$ cat config.mk
export PLATFORM = asap7
export DESIGN_NAME = serial_subtractor
export DESIGN_NICKNAME = d
export VERILOG_FILES = /design/src/rtl/serial_subtractor.sv
export SDC_FILE = /design/constraint.sdc
export NUM_CORES = 1
export LEC_CHECK = 0
export BUFFER_PORTS_ARGS = -buffer_cell BUFx2_ASAP7_75t_R
export CAP_MARGIN = 20
export CORE_MARGIN = 2
export CORE_UTILIZATION = 40
export CORNER = TC
export CTS_BUF_LIST = BUFx8_ASAP7_75t_R
export DETAILED_ROUTE_END_ITERATION = 8
export HOLD_SLACK_MARGIN = 5.0
export PLACE_DENSITY = 0.64
export SLEW_MARGIN = 15
export SYNTH_ARGS = -nofsm -noshare
export SYNTH_HDL_FRONTEND = slang
export SYNTH_SLANG_ARGS = --single-unit
export TNS_END_PERCENT = 30
$ cat constraint.sdc
# times in ps, capacitances in fF
create_clock -name clk -period 212 [get_ports clk]
set_input_delay 10.6 -clock clk [delete_from_list [all_inputs] [get_ports clk]]
set_output_delay 10.6 -clock clk [all_outputs]
set_load 2 [all_outputs]
$ cat src/rtl/serial_subtractor.sv
// Bit-serial W-bit unsigned subtractor: one full-subtractor cell plus a borrow flop,
// one bit per clock LSB first, with valid/ready handshakes on both sides.
module serial_subtractor #(
  parameter int W = 8
) (
  input  logic         clk,
  input  logic         rst,
  input  logic         in_valid,
  output logic         in_ready,
  input  logic [W-1:0] a,
  input  logic [W-1:0] b,
  input  logic         bin,
  output logic         out_valid,
  input  logic         out_ready,
  output logic [W-1:0] diff,
  output logic         borr,
  output logic         zero
);

  localparam int CW = (W > 1) ? $clog2(W) : 1;

  typedef enum logic [1:0] {
    S_IDLE,
    S_RUN,
    S_DONE
  } state_t;

  state_t         r_state;
  state_t         w_state_next;

  logic [W-1:0]   r_a;
  logic [W-1:0]   r_b;
  logic [W-1:0]   r_res;
  logic           r_br;
  logic [CW-1:0]  r_cnt;
  logic [W-1:0]   r_diff;
  logic           r_borr;
  logic           r_zero;

  logic           w_ai;
  logic           w_bi;
  logic           w_d;
  logic           w_br_next;
  logic           w_last;
  logic [W-1:0]   w_res_next;

  // Full-subtractor cell on the current LSBs of the operand shift registers.
  assign w_ai       = r_a[0];
  assign w_bi       = r_b[0];
  assign w_d        = w_ai ^ w_bi ^ r_br;
  assign w_br_next  = (~w_ai & w_bi) | (~w_ai & r_br) | (w_bi & r_br);
  assign w_res_next = W'({w_d, r_res} >> 1);
  assign w_last     = (r_cnt == CW'(W - 1));

  // NOTE: sequential state uses <= so every flop samples pre-edge values.
  always_ff @(posedge clk) begin
    if (rst) begin
      r_state <= S_IDLE;
    end else begin
      r_state <= w_state_next;
    end
  end

  // NOTE: default assigned first so no path leaves w_state_next unassigned (no latch).
  always_comb begin
    w_state_next = r_state;
    case (r_state)
      S_IDLE:  if (in_valid)  w_state_next = S_RUN;
      S_RUN:   if (w_last)    w_state_next = S_DONE;
      S_DONE:  if (out_ready) w_state_next = S_IDLE;
      default:                w_state_next = S_IDLE;
    endcase
  end

  always_comb begin
    in_ready  = (r_state == S_IDLE);
    out_valid = (r_state == S_DONE);
  end

  // NOTE: the shift registers are plain flops, not RAM, so they are reset like all other state.
  always_ff @(posedge clk) begin
    if (rst) begin
      r_a    <= '0;
      r_b    <= '0;
      r_res  <= '0;
      r_br   <= 1'b0;
      r_cnt  <= '0;
      r_diff <= '0;
      r_borr <= 1'b0;
      r_zero <= 1'b0;
    end else begin
      case (r_state)
        S_IDLE: begin
          if (in_valid) begin
            r_a   <= a;
            r_b   <= b;
            r_br  <= bin;
            r_cnt <= '0;
          end
        end
        S_RUN: begin
          r_a   <= r_a >> 1;
          r_b   <= r_b >> 1;
          r_br  <= w_br_next;
          r_res <= w_res_next;
          r_cnt <= r_cnt + CW'(1);
          // Visible results update only on the final bit; they hold through IDLE and RUN.
          if (w_last) begin
            r_diff <= w_res_next;
            r_borr <= w_br_next;
            r_zero <= (w_res_next == '0);
          end
        end
        default: ;
      endcase
    end
  end

  assign diff = r_diff;
  assign borr = r_borr;
  assign zero = r_zero;

endmodule

==> impl_metrics.json, run 1 <==
{
  "status": "finished, violations left",
  "violations": "setup timing",
  "wl_m3_um": 216,
  "synth_comb_area_leader": "compound AO/OA/AOI/OAI gates",
  "worstReg2RegEnd": "zero$_SDFFE_PP0P_",
  "final-instance-count-excl-fill": 320,
  "synthFlopType": "DFFHQNx1",
  "fin_crit_ps": 219,
  "p_int_w": 0.000365,
  "grt_max_degree": 20,
  "synth-compound-area-share_pct": 31.3,
  "post_drt_wl_per_cell_um": 1.56,
  "hold_end": "r_a[1]$_SDFFE_PP0P_",
  "p_switching_w": 0.000125,
  "tightestPinTransition_ps": 65.3,
  "m2_length_um": 217,
  "syn-num-nets": 219,
  "dp.cells": 294,
  "grt_usage_pct": 4.28,
  "yosysTopAreaCell": "DFFHQNx1",
  "drt-initial-drc-count": 33,
  "fin_ws_ps": -7.15,
  "area.growth.synth_to_final_pct": 27.8,
  "layout.nets": 283,
  "cp.required_ps": 250,
  "core_um2": 63.4,
  "ant_nets": 0,
  "wl_um": 498,
  "slew_headroom_pct": 79.6,
  "diodes": 0,
  "synth_cell_type_count": 24,
  "crit_chain": "INVx1 -> FAx1 -> BUFx3 -> OR4x1 -> NOR3x1 -> OA21x2",
  "via_count": 1912,
  "max_stage_delay_ps": 54,
  "drv_cap": 0,
  "worstHoldPathCells": 4,
  "clk_pin_slew_ps": 17,
  "finalHoldViolCount": 0,
  "leakagePower_nw": 29.7,
  "num_rows": 29,
  "synth_fa_ha_area_share_pct": 0.763,
  "cts_setup_buffers": 0,
  "ir_drop_uv": 3940,
  "synth_cells": 197,
  "max_freq_mhz": 4560,
  "grt_overflow_total": 0,
  "ys_async_sr_fraction_pct": 0,
  "pwr-share-seq_pct": 49.0,
  "path_class": "flip-flop to flip-flop",
  "yosys.area_share.xor_xnor_pct": 0,
  "drv_slew": 0,
  "netlist_top_cells_area": "DFFHQNx1 43%, AOI221x1 9.2%, OA21x2 7.6%, NAND2x1 7.5%, OA211x2 7.4%",
  "dp_hpwl_um": 362,
  "end_kind": "flip-flop",
  "ys_seq_area_share_pct": 42.5,
  "drive_gt1_share_pct": 47.3,
  "p_sw_share_pct": 25.5,
  "cp.arrival_ps": 257,
  "htree_num_levels": 2,
  "clock_sinks": 39,
  "path_max_fanout": 3,
  "rsz0062_at_grt": "yes",
  "syn_avg_cell_area_um2": 0.136,
  "finalSetupViolCount": 1,
  "grt_pass1_vias": 1796,
  "p_per_area_nw_per_um2": 14400,
  "synth_warnings": 1,
  "timing.rr.start": "r_br$_SDFFE_PP0P_",
  "yosys.area_share.simple_pct": 16.5,
  "startpoint_type": "flip-flop",
  "die_h_um": 12.2,
  "cp_slowest_cell": "DFFHQNx1",
  "ys_seq_elements": 39,
  "gp_routability_congestion": 0.531,
  "cts_tree": "built",
  "worstHoldStart": "a[1]",
  "clock_latency_ps": 48,
  "die_area_um2": 148,
  "drt_pass1_iterations": 3,
  "finClkSkew_ps": 2.44,
  "worst-r2r-setup-slack_ps": -7,
  "hp-class": "input port to flip-flop",
  "numCtsBuffers": 5,
  "rr_worst_depth": 6,
  "wl_m4_um": 36,
  "utilization_pct": 53.9,
  "syn_area_um2": 26.7,
  "clockBufferDepth": 2,
  "pwr-share-comb_pct": 17.9,
  "fp.dieW_um": 12.2,
  "via_per_inst": 5.98,
  "grt_pass1_wl_um": 854,
  "cts_root_buffer": "BUFx8",
  "p_clk_share_pct": 33.1,
  "start_util_pct": 42.2,
  "drc": 0,
  "portBuffers": 32,
  "synthDominantCellAreaShare_pct": 42.5,
  "ioPinCount": 33,
  "finalCritPeriodShare_pct": 103
}
## state kept, by name, indices dropped and copies added, names as in the netlist
register,count
r_a,8
r_res,7
r_br,1
r_cnt,3
diff,8
zero,1
r_state,2
r_b,8
borr,1
## layout make-up
type	instances	area, µm²
Tap cell	58	1.69
Timing Repair Buffer	72	5.86
Sequential cell	39	11.4
Fill cell	332	29.3
Inverter	26	1.14
Clock buffer	5	0.875
Clock inverter	3	0.190
Multi-Input combinational cell	117	13.0
## how the worst max path moves through the flow
stage | end | start | slack (ps)
2_1_floorplan | zero$_SDFFE_PP0P_ | r_b[0]$_SDFFE_PP0P_ | -11
3_3_place_gp | zero$_SDFFE_PP0P_ | r_b[0]$_SDFFE_PP0P_ | -8
3_5_place_dp | zero$_SDFFE_PP0P_ | r_b[0]$_SDFFE_PP0P_ | -12
4_1_cts | zero$_SDFFE_PP0P_ | r_br$_SDFFE_PP0P_ | -8
5_1_grt | zero$_SDFFE_PP0P_ | r_br$_SDFFE_PP0P_ | -12
6_report | zero$_SDFFE_PP0P_ | r_br$_SDFFE_PP0P_ | -7
## cells in the final DEF, fill, tap and decap left out, drive strengths merged
master and instances:
AND2 5, AND3 2, AND4 1, AO21 10, AO32 2, AO33 1, AOI21 2, AOI211 1
AOI221 12, BUF 77, DFFHQN 39, FA 1, INV 29, NAND2 23, NOR2 7, NOR3 1
OA21 20, OA211 17, OAI21 2, OR2 1, OR3 7, OR4 2
## synth_stat cells, drive strengths merged (2+ instances only)
cell,count
AOI221,12
NAND2,23
BUF,15
DFFHQN,39
OR3,7
OAI21,2
OA211,17
NOR2,7
AO21,10
AO32,2
AND2,5
INV,26
OR4,2
AOI21,2
AND3,2
OA21,20
## critical path: cells and delay by family (launching register included)
kind,cells,cell delay [ps]
fa+ha+maj,1,42
simple gates,2,48
compound gates,1,22
buf+inv,2,43
flops,1,54
## logic make-up (layout without fill, tap and decap cells)
kind of cell	Yosys count	count (layout)
adder cells (fa/ha/maj)	1	1
buffers and inverters	41	106
flip-flops	39	39
AND/OR/NAND/NOR	49	49
AO/OA/AOI/OAI	67	67
## power by group through the flow
stage	logic [W]	registers [W]	clock network, W
after floorplan	0.0000597	0.000247	0
after global placement	0.0000814	0.000247	0
after detailed placement	0.0000818	0.000247	0
after CTS	0.0000875	0.000241	0.000163
after global routing	0.0000926	0.000241	0.000172
final	0.0000878	0.000240	0.000162
## layer usage
metal / GRT usage [%] / share of wire (%) / vias to the layer above
M7: 0 / 0 / -
M6: 0 / 0 / 0
M5: 1.80 / 5.6 / 0
M4: 1.89 / 7.2 / 20
M3: 7.50 / 43 / 72
M2: 9.84 / 44 / 1013
M1: - / - / 807
## metrics by stage
step           TNS, ps  total power, W  hold WS (ps)  worst slack, ps  area, µm²
3_3_place_gp     -8.31        0.000329          39.7            -8.31       31.7
4_1_cts          -7.77        0.000491          7.94            -7.77       34.0
5_1_grt          -11.9        0.000505          9.59            -11.8       34.2
3_5_place_dp     -12.1        0.000329          39.6            -12.1       31.7
6_report         -7.15        0.000490          7.81            -7.15       34.2
2_1_floorplan    -27.1        0.000307          23.4            -11.3       26.7
## timing repair
item,in CTS,in global routing
endpoints found under the hold margin,18,0
pin swaps,1,0
hold buffers,18,0
endpoints found under the setup margin,1,6
gates resized for setup,0,3
No activity file was read; power rests on OpenSTA's default activity.
==> run 2: changes to the inputs <==
--- a/config.mk
+++ b/config.mk
@@ -8,12 +8,12 @@
 export BUFFER_PORTS_ARGS = -buffer_cell BUFx2_ASAP7_75t_R
 export CAP_MARGIN = 20
 export CORE_MARGIN = 2
-export CORE_UTILIZATION = 40
+export CORE_UTILIZATION = 45
 export CORNER = TC
 export CTS_BUF_LIST = BUFx8_ASAP7_75t_R
 export DETAILED_ROUTE_END_ITERATION = 8
 export HOLD_SLACK_MARGIN = 5.0
-export PLACE_DENSITY = 0.64
+export PLACE_DENSITY = 0.71
 export SLEW_MARGIN = 15
 export SYNTH_ARGS = -nofsm -noshare
 export SYNTH_HDL_FRONTEND = slang
==> impl_metrics.json, run 2 (synthesis gave the netlist of run 1 again) <==
{
  "end_kind": "flip-flop",
  "area.growth.synth_to_final_pct": 30.2,
  "drv_cap": 0,
  "wl_m4_um": 39,
  "grt_usage_pct": 4.65,
  "gp_routability_congestion": 0.530,
  "cts_tree": "built",
  "numCtsBuffers": 5,
  "clock_sinks": 39,
  "finalHoldViolCount": 0,
  "wl_um": 506,
  "clockBufferDepth": 2,
  "cp.required_ps": 250,
  "max_freq_mhz": 4550,
  "final_common_cell": "BUFx2",
  "fin_crit_ps": 220,
  "rsz0062_at_grt": "yes",
  "ant_nets": 0,
  "clk_pin_slew_ps": 16,
  "htree_num_levels": 2,
  "grt_max_degree": 31,
  "worst-r2r-setup-slack_ps": -8,
  "die_h_um": 11.7,
  "layout.nets": 291,
  "violations": "setup timing",
  "portBuffers": 32,
  "drt-initial-drc-count": 30,
  "drv_slew": 0,
  "fin_ws_ps": -7.66,
  "post_drt_wl_per_cell_um": 1.56,
  "pwr-share-comb_pct": 18.3,
  "critical_path_buf_inv_count": 2,
  "leakagePower_nw": 31.6,
  "finalCritPeriodShare_pct": 104,
  "pwr-share-seq_pct": 49.1,
  "finClkSkew_ps": 2.24,
  "cp_top_family": "flip-flops",
  "startpoint_type": "flip-flop",
  "path_class": "flip-flop to flip-flop",
  "p_sw_share_pct": 25.4,
  "finalSetupViolCount": 2,
  "dp_hpwl_um": 366,
  "m2_length_um": 203,
  "wl_m3_um": 237,
  "cts_root_buffer": "BUFx8",
  "tightestPinTransition_ps": 65.3,
  "drt_pass1_iterations": 3,
  "layout_common_cells": "49 x BUFx2, 39 x DFFHQNx1, 25 x INVx1, 25 x BUFx3, 23 x NAND2x1",
  "max_stage_delay_ps": 54,
  "cp_slowest_cell": "DFFHQNx1",
  "die_area_um2": 137,
  "grt_pass1_vias": 1865,
  "cp.arrival_ps": 258,
  "timing.rr.start": "r_br$_SDFFE_PP0P_",
  "worstHoldPathCells": 4,
  "via_count": 1991,
  "p_int_w": 0.000366,
  "total_power_w": 0.000490,
  "path_max_fanout": 3,
  "crit_chain": "INVx1 -> FAx1 -> BUFx3 -> OR4x1 -> NOR3x1 -> OA21x2",
  "p_clk_share_pct": 32.7,
  "num_rows": 27,
  "ir_drop_uv": 4240,
  "via_per_inst": 6.15,
  "worstReg2RegEnd": "zero$_SDFFE_PP0P_",
  "pre_cts_ws_ps": -10.5,
  "start_util_pct": 48.2,
  "worstHoldStart": "a[4]",
  "core_um2": 55.5,
  "p_switching_w": 0.000124,
  "fp.dieW_um": 11.7,
  "grt_overflow_total": 0,
  "slew_headroom_pct": 79.6,
  "status": "finished, violations left",
  "rr_worst_depth": 6,
  "ioPinCount": 33,
  "clock_latency_ps": 48,
  "diodes": 0,
  "grt_pass1_wl_um": 853,
  "drive_gt1_share_pct": 49.3,
  "drc": 0,
  "hp-class": "input port to flip-flop",
  "hold_end": "r_a[4]$_SDFFE_PP0P_",
  "p_per_area_nw_per_um2": 14100
}
run 2: through the flow:
stage               TNS (ps)  hold WS [ps]  instances  instance area, µm²  util [%]
floorplan              -27.1          23.4        197                26.7         -
global placement       -10.6          39.4        291                31.8      57.2
detailed placement     -14.9          39.3        291                31.8      57.2
CTS                    -7.22          5.25        317                34.1      61.5
global route           -47.4          6.18        324                34.8      62.7
finish                 -8.56          5.42        324                34.8      62.7
run 2: cell type report:
class                   count  area [µm²]
flip-flops and latches     39        11.4
inverters                  26        1.15
repair buffers             80        6.69
clock inverters             3       0.175
multi-input cells         117        13.0
well taps                  54        1.57
fillers                   296        20.7
clock buffers               5       0.875
run 2: worst max path at each step:
stage,from,endpoint,slack [ps],cells past startpoint
6_report,r_br$_SDFFE_PP0P_,zero$_SDFFE_PP0P_,-8,6
5_1_grt,r_br$_SDFFE_PP0P_,zero$_SDFFE_PP0P_,-17,6
4_1_cts,r_br$_SDFFE_PP0P_,zero$_SDFFE_PP0P_,-7,6
3_5_place_dp,r_b[0]$_SDFFE_PP0P_,zero$_SDFFE_PP0P_,-10,6
3_3_place_gp,r_b[0]$_SDFFE_PP0P_,zero$_SDFFE_PP0P_,-11,6
2_1_floorplan,r_b[0]$_SDFFE_PP0P_,zero$_SDFFE_PP0P_,-11,5
run 2: power by group through the flow:
| stage | sequential [W] | combinational (W) | clock [W] |
|---|---|---|---|
| 4_1_cts | 0.000241 | 0.0000889 | 0.000161 |
| 3_5_place_dp | 0.000247 | 0.0000826 | 0 |
| 2_1_floorplan | 0.000247 | 0.0000597 | 0 |
| 6_report | 0.000240 | 0.0000895 | 0.000160 |
| 3_3_place_gp | 0.000247 | 0.0000823 | 0 |
| 5_1_grt | 0.000241 | 0.0000940 | 0.000168 |
run 2: what timing repair did:
item	in CTS	in global routing
resized for setup	0	3
hold buffers	17	0
endpoints found under the setup margin	1	24
setup buffers	1	7
hold endpoints to repair	17	0
pin swaps	1	3
run 2: worst min-delay path: stages:
cell,delay [ps]
BUFx2,16
OAI21x1,7
OA211x2,23
AOI211x1,10
run 2: layer usage:
metal	vias up	track usage, %	share of wire [%]
M6	0	0	0
M4	25	1.98	7.7
M2	1059	10.2	40
M1	823	-	-
M5	0	1.95	4.9
M7	-	0	0
M3	84	8.59	47
==> run 3: changes to the inputs <==
--- a/config.mk
+++ b/config.mk
@@ -8,12 +8,12 @@
 export BUFFER_PORTS_ARGS = -buffer_cell BUFx2_ASAP7_75t_R
 export CAP_MARGIN = 20
 export CORE_MARGIN = 2
-export CORE_UTILIZATION = 45
+export CORE_UTILIZATION = 53
 export CORNER = TC
 export CTS_BUF_LIST = BUFx8_ASAP7_75t_R
 export DETAILED_ROUTE_END_ITERATION = 8
 export HOLD_SLACK_MARGIN = 5.0
-export PLACE_DENSITY = 0.71
+export PLACE_DENSITY = 0.81
 export SLEW_MARGIN = 15
 export SYNTH_ARGS = -nofsm -noshare
 export SYNTH_HDL_FRONTEND = slang
==> impl_metrics.json, run 3 (synthesis gave the netlist of run 1 again) <==
{
  "die_h_um": 11.1,
  "drc": 0,
  "ir_drop_uv": 5490,
  "finalSetupViolCount": 14,
  "clock_latency_ps": 47,
  "grt_pass1_vias": 1863,
  "hp-class": "input port to flip-flop",
  "grt_overflow_total": 0,
  "grt_pass1_wl_um": 812,
  "cp.required_ps": 248,
  "area.growth.synth_to_final_pct": 33.2,
  "path_max_fanout": 3,
  "post_drt_wl_per_cell_um": 1.63,
  "violations": "setup timing",
  "num_rows": 25,
  "fp.dieW_um": 11.1,
  "ioPinCount": 33,
  "portBuffers": 32,
  "cp.arrival_ps": 257,
  "timing.setup.tns_ps": -64.3,
  "wl_m3_um": 255,
  "finalHoldViolCount": 0,
  "path_class": "flip-flop to flip-flop",
  "wl_um": 527,
  "fin_crit_ps": 221,
  "leakagePower_nw": 33.6,
  "slew_headroom_pct": 79.8,
  "via_count": 2031,
  "tightestPinTransition_ps": 64.5,
  "ant_nets": 0,
  "dp_hpwl_um": 367,
  "startpoint_type": "flip-flop",
  "drv_cap": 0,
  "htree_num_levels": 2,
  "start_util_pct": 56.4,
  "final_common_cell": "BUFx2",
  "gp_routability_congestion": 0.514,
  "grt_usage_pct": 4.98,
  "clk_pin_slew_ps": 16,
  "layout.nets": 295,
  "finClkSkew_ps": 2.10,
  "diodes": 0,
  "cts_root_buffer": "BUFx8",
  "die_area_um2": 123,
  "clockBufferDepth": 2,
  "core_um2": 47.4,
  "drt_pass1_iterations": 2,
  "drive_gt1_share_pct": 50.4,
  "fin_ws_ps": -8.50,
  "cts_tree": "built",
  "m2_length_um": 209,
  "grt_max_degree": 19,
  "via_per_inst": 6.27,
  "rsz0062_at_grt": "yes",
  "layout_common_cells": "48 x BUFx2, 39 x DFFHQNx1, 24 x INVx1, 24 x BUFx3, 23 x NAND2x1",
  "p_per_area_nw_per_um2": 14300,
  "drt-initial-drc-count": 23,
  "topRoutingLayerUsed": "M5",
  "pre_cts_ws_ps": -14.5,
  "drv_slew": 0,
  "wl_m4_um": 44,
  "end_kind": "flip-flop",
  "clock_sinks": 39,
  "finalCritPeriodShare_pct": 104,
  "numCtsBuffers": 5,
  "max_freq_mhz": 4540,
  "status": "finished, violations left"
}
[run 3: timing repair]
action / CTS / global route
hold endpoints to repair: 17 / 0
pin swaps: 1 / 2
hold buffers: 17 / 0
setup buffers: 0 / 8
endpoints found under the setup margin: 2 / 10
gates cloned: 0 / 2
resized for setup: 3 / 12
[run 3: final cells by class]
type / count / area (µm²)
multi-input combinational: 117 / 13.0
fill: 239 / 11.8
sequential: 39 / 11.4
timing repair buffer: 84 / 7.46
tap: 50 / 1.46
inverter: 26 / 1.17
clock buffer: 6 / 1.05
clock inverter: 2 / 0.131
[run 3: report_power, final]
group	switching, W	internal, W	total (W)
clock network	0.0000746	0.0000990	0.000174
registers	0.00000741	0.000234	0.000241
logic	0.0000429	0.0000505	0.0000934
[run 3: per-stage QoR]
step | instances | power [W] | area [µm²] | hold slack [ps] | util [%]
2_1_floorplan | 197 | 0.000307 | 26.7 | 23.4 | -
3_3_place_gp | 289 | 0.000329 | 31.7 | 39.6 | 66.9
3_5_place_dp | 289 | 0.000330 | 31.7 | 40.9 | 66.9
4_1_cts | 314 | 0.000502 | 34.2 | 7.91 | 72.2
5_1_grt | 324 | 0.000518 | 35.6 | 7.37 | 75.2
6_report | 324 | 0.000508 | 35.6 | 9.11 | 75.2
[run 3: path summary, 6_finish.rpt]
kind / from / to / slack [ps] / depth (start not counted)
worst max-delay path: r_b[0]$_SDFFE_PP0P_ / zero$_SDFFE_PP0P_ / -9 / 6
worst min-delay path: b[2] / r_b[2]$_SDFFE_PP0P_ / 9 / 4
worst max register to register: r_b[0]$_SDFFE_PP0P_ / zero$_SDFFE_PP0P_ / -9 / 6
worst min register to register: r_a[2]$_SDFFE_PP0P_ / r_a[2]$_SDFFE_PP0P_ / 61 / 1
[run 3: per-layer routing]
metal | GRT usage (%) | vias to the layer above
M1 | - | 831
M2 | 10.8 | 1090
M3 | 9.44 | 89
M4 | 2.25 | 21
M5 | 1.71 | 0
M6 | 0 | 0
M7 | 0 | -
[run 3: worst max-delay path, cell delays in order (launching register included)]
cell	delay, ps
DFFHQNx1	55
INVx1	18
FAx1	41
BUFx3	25
OR4x1	36
NOR3x1	12
OA21x2	22
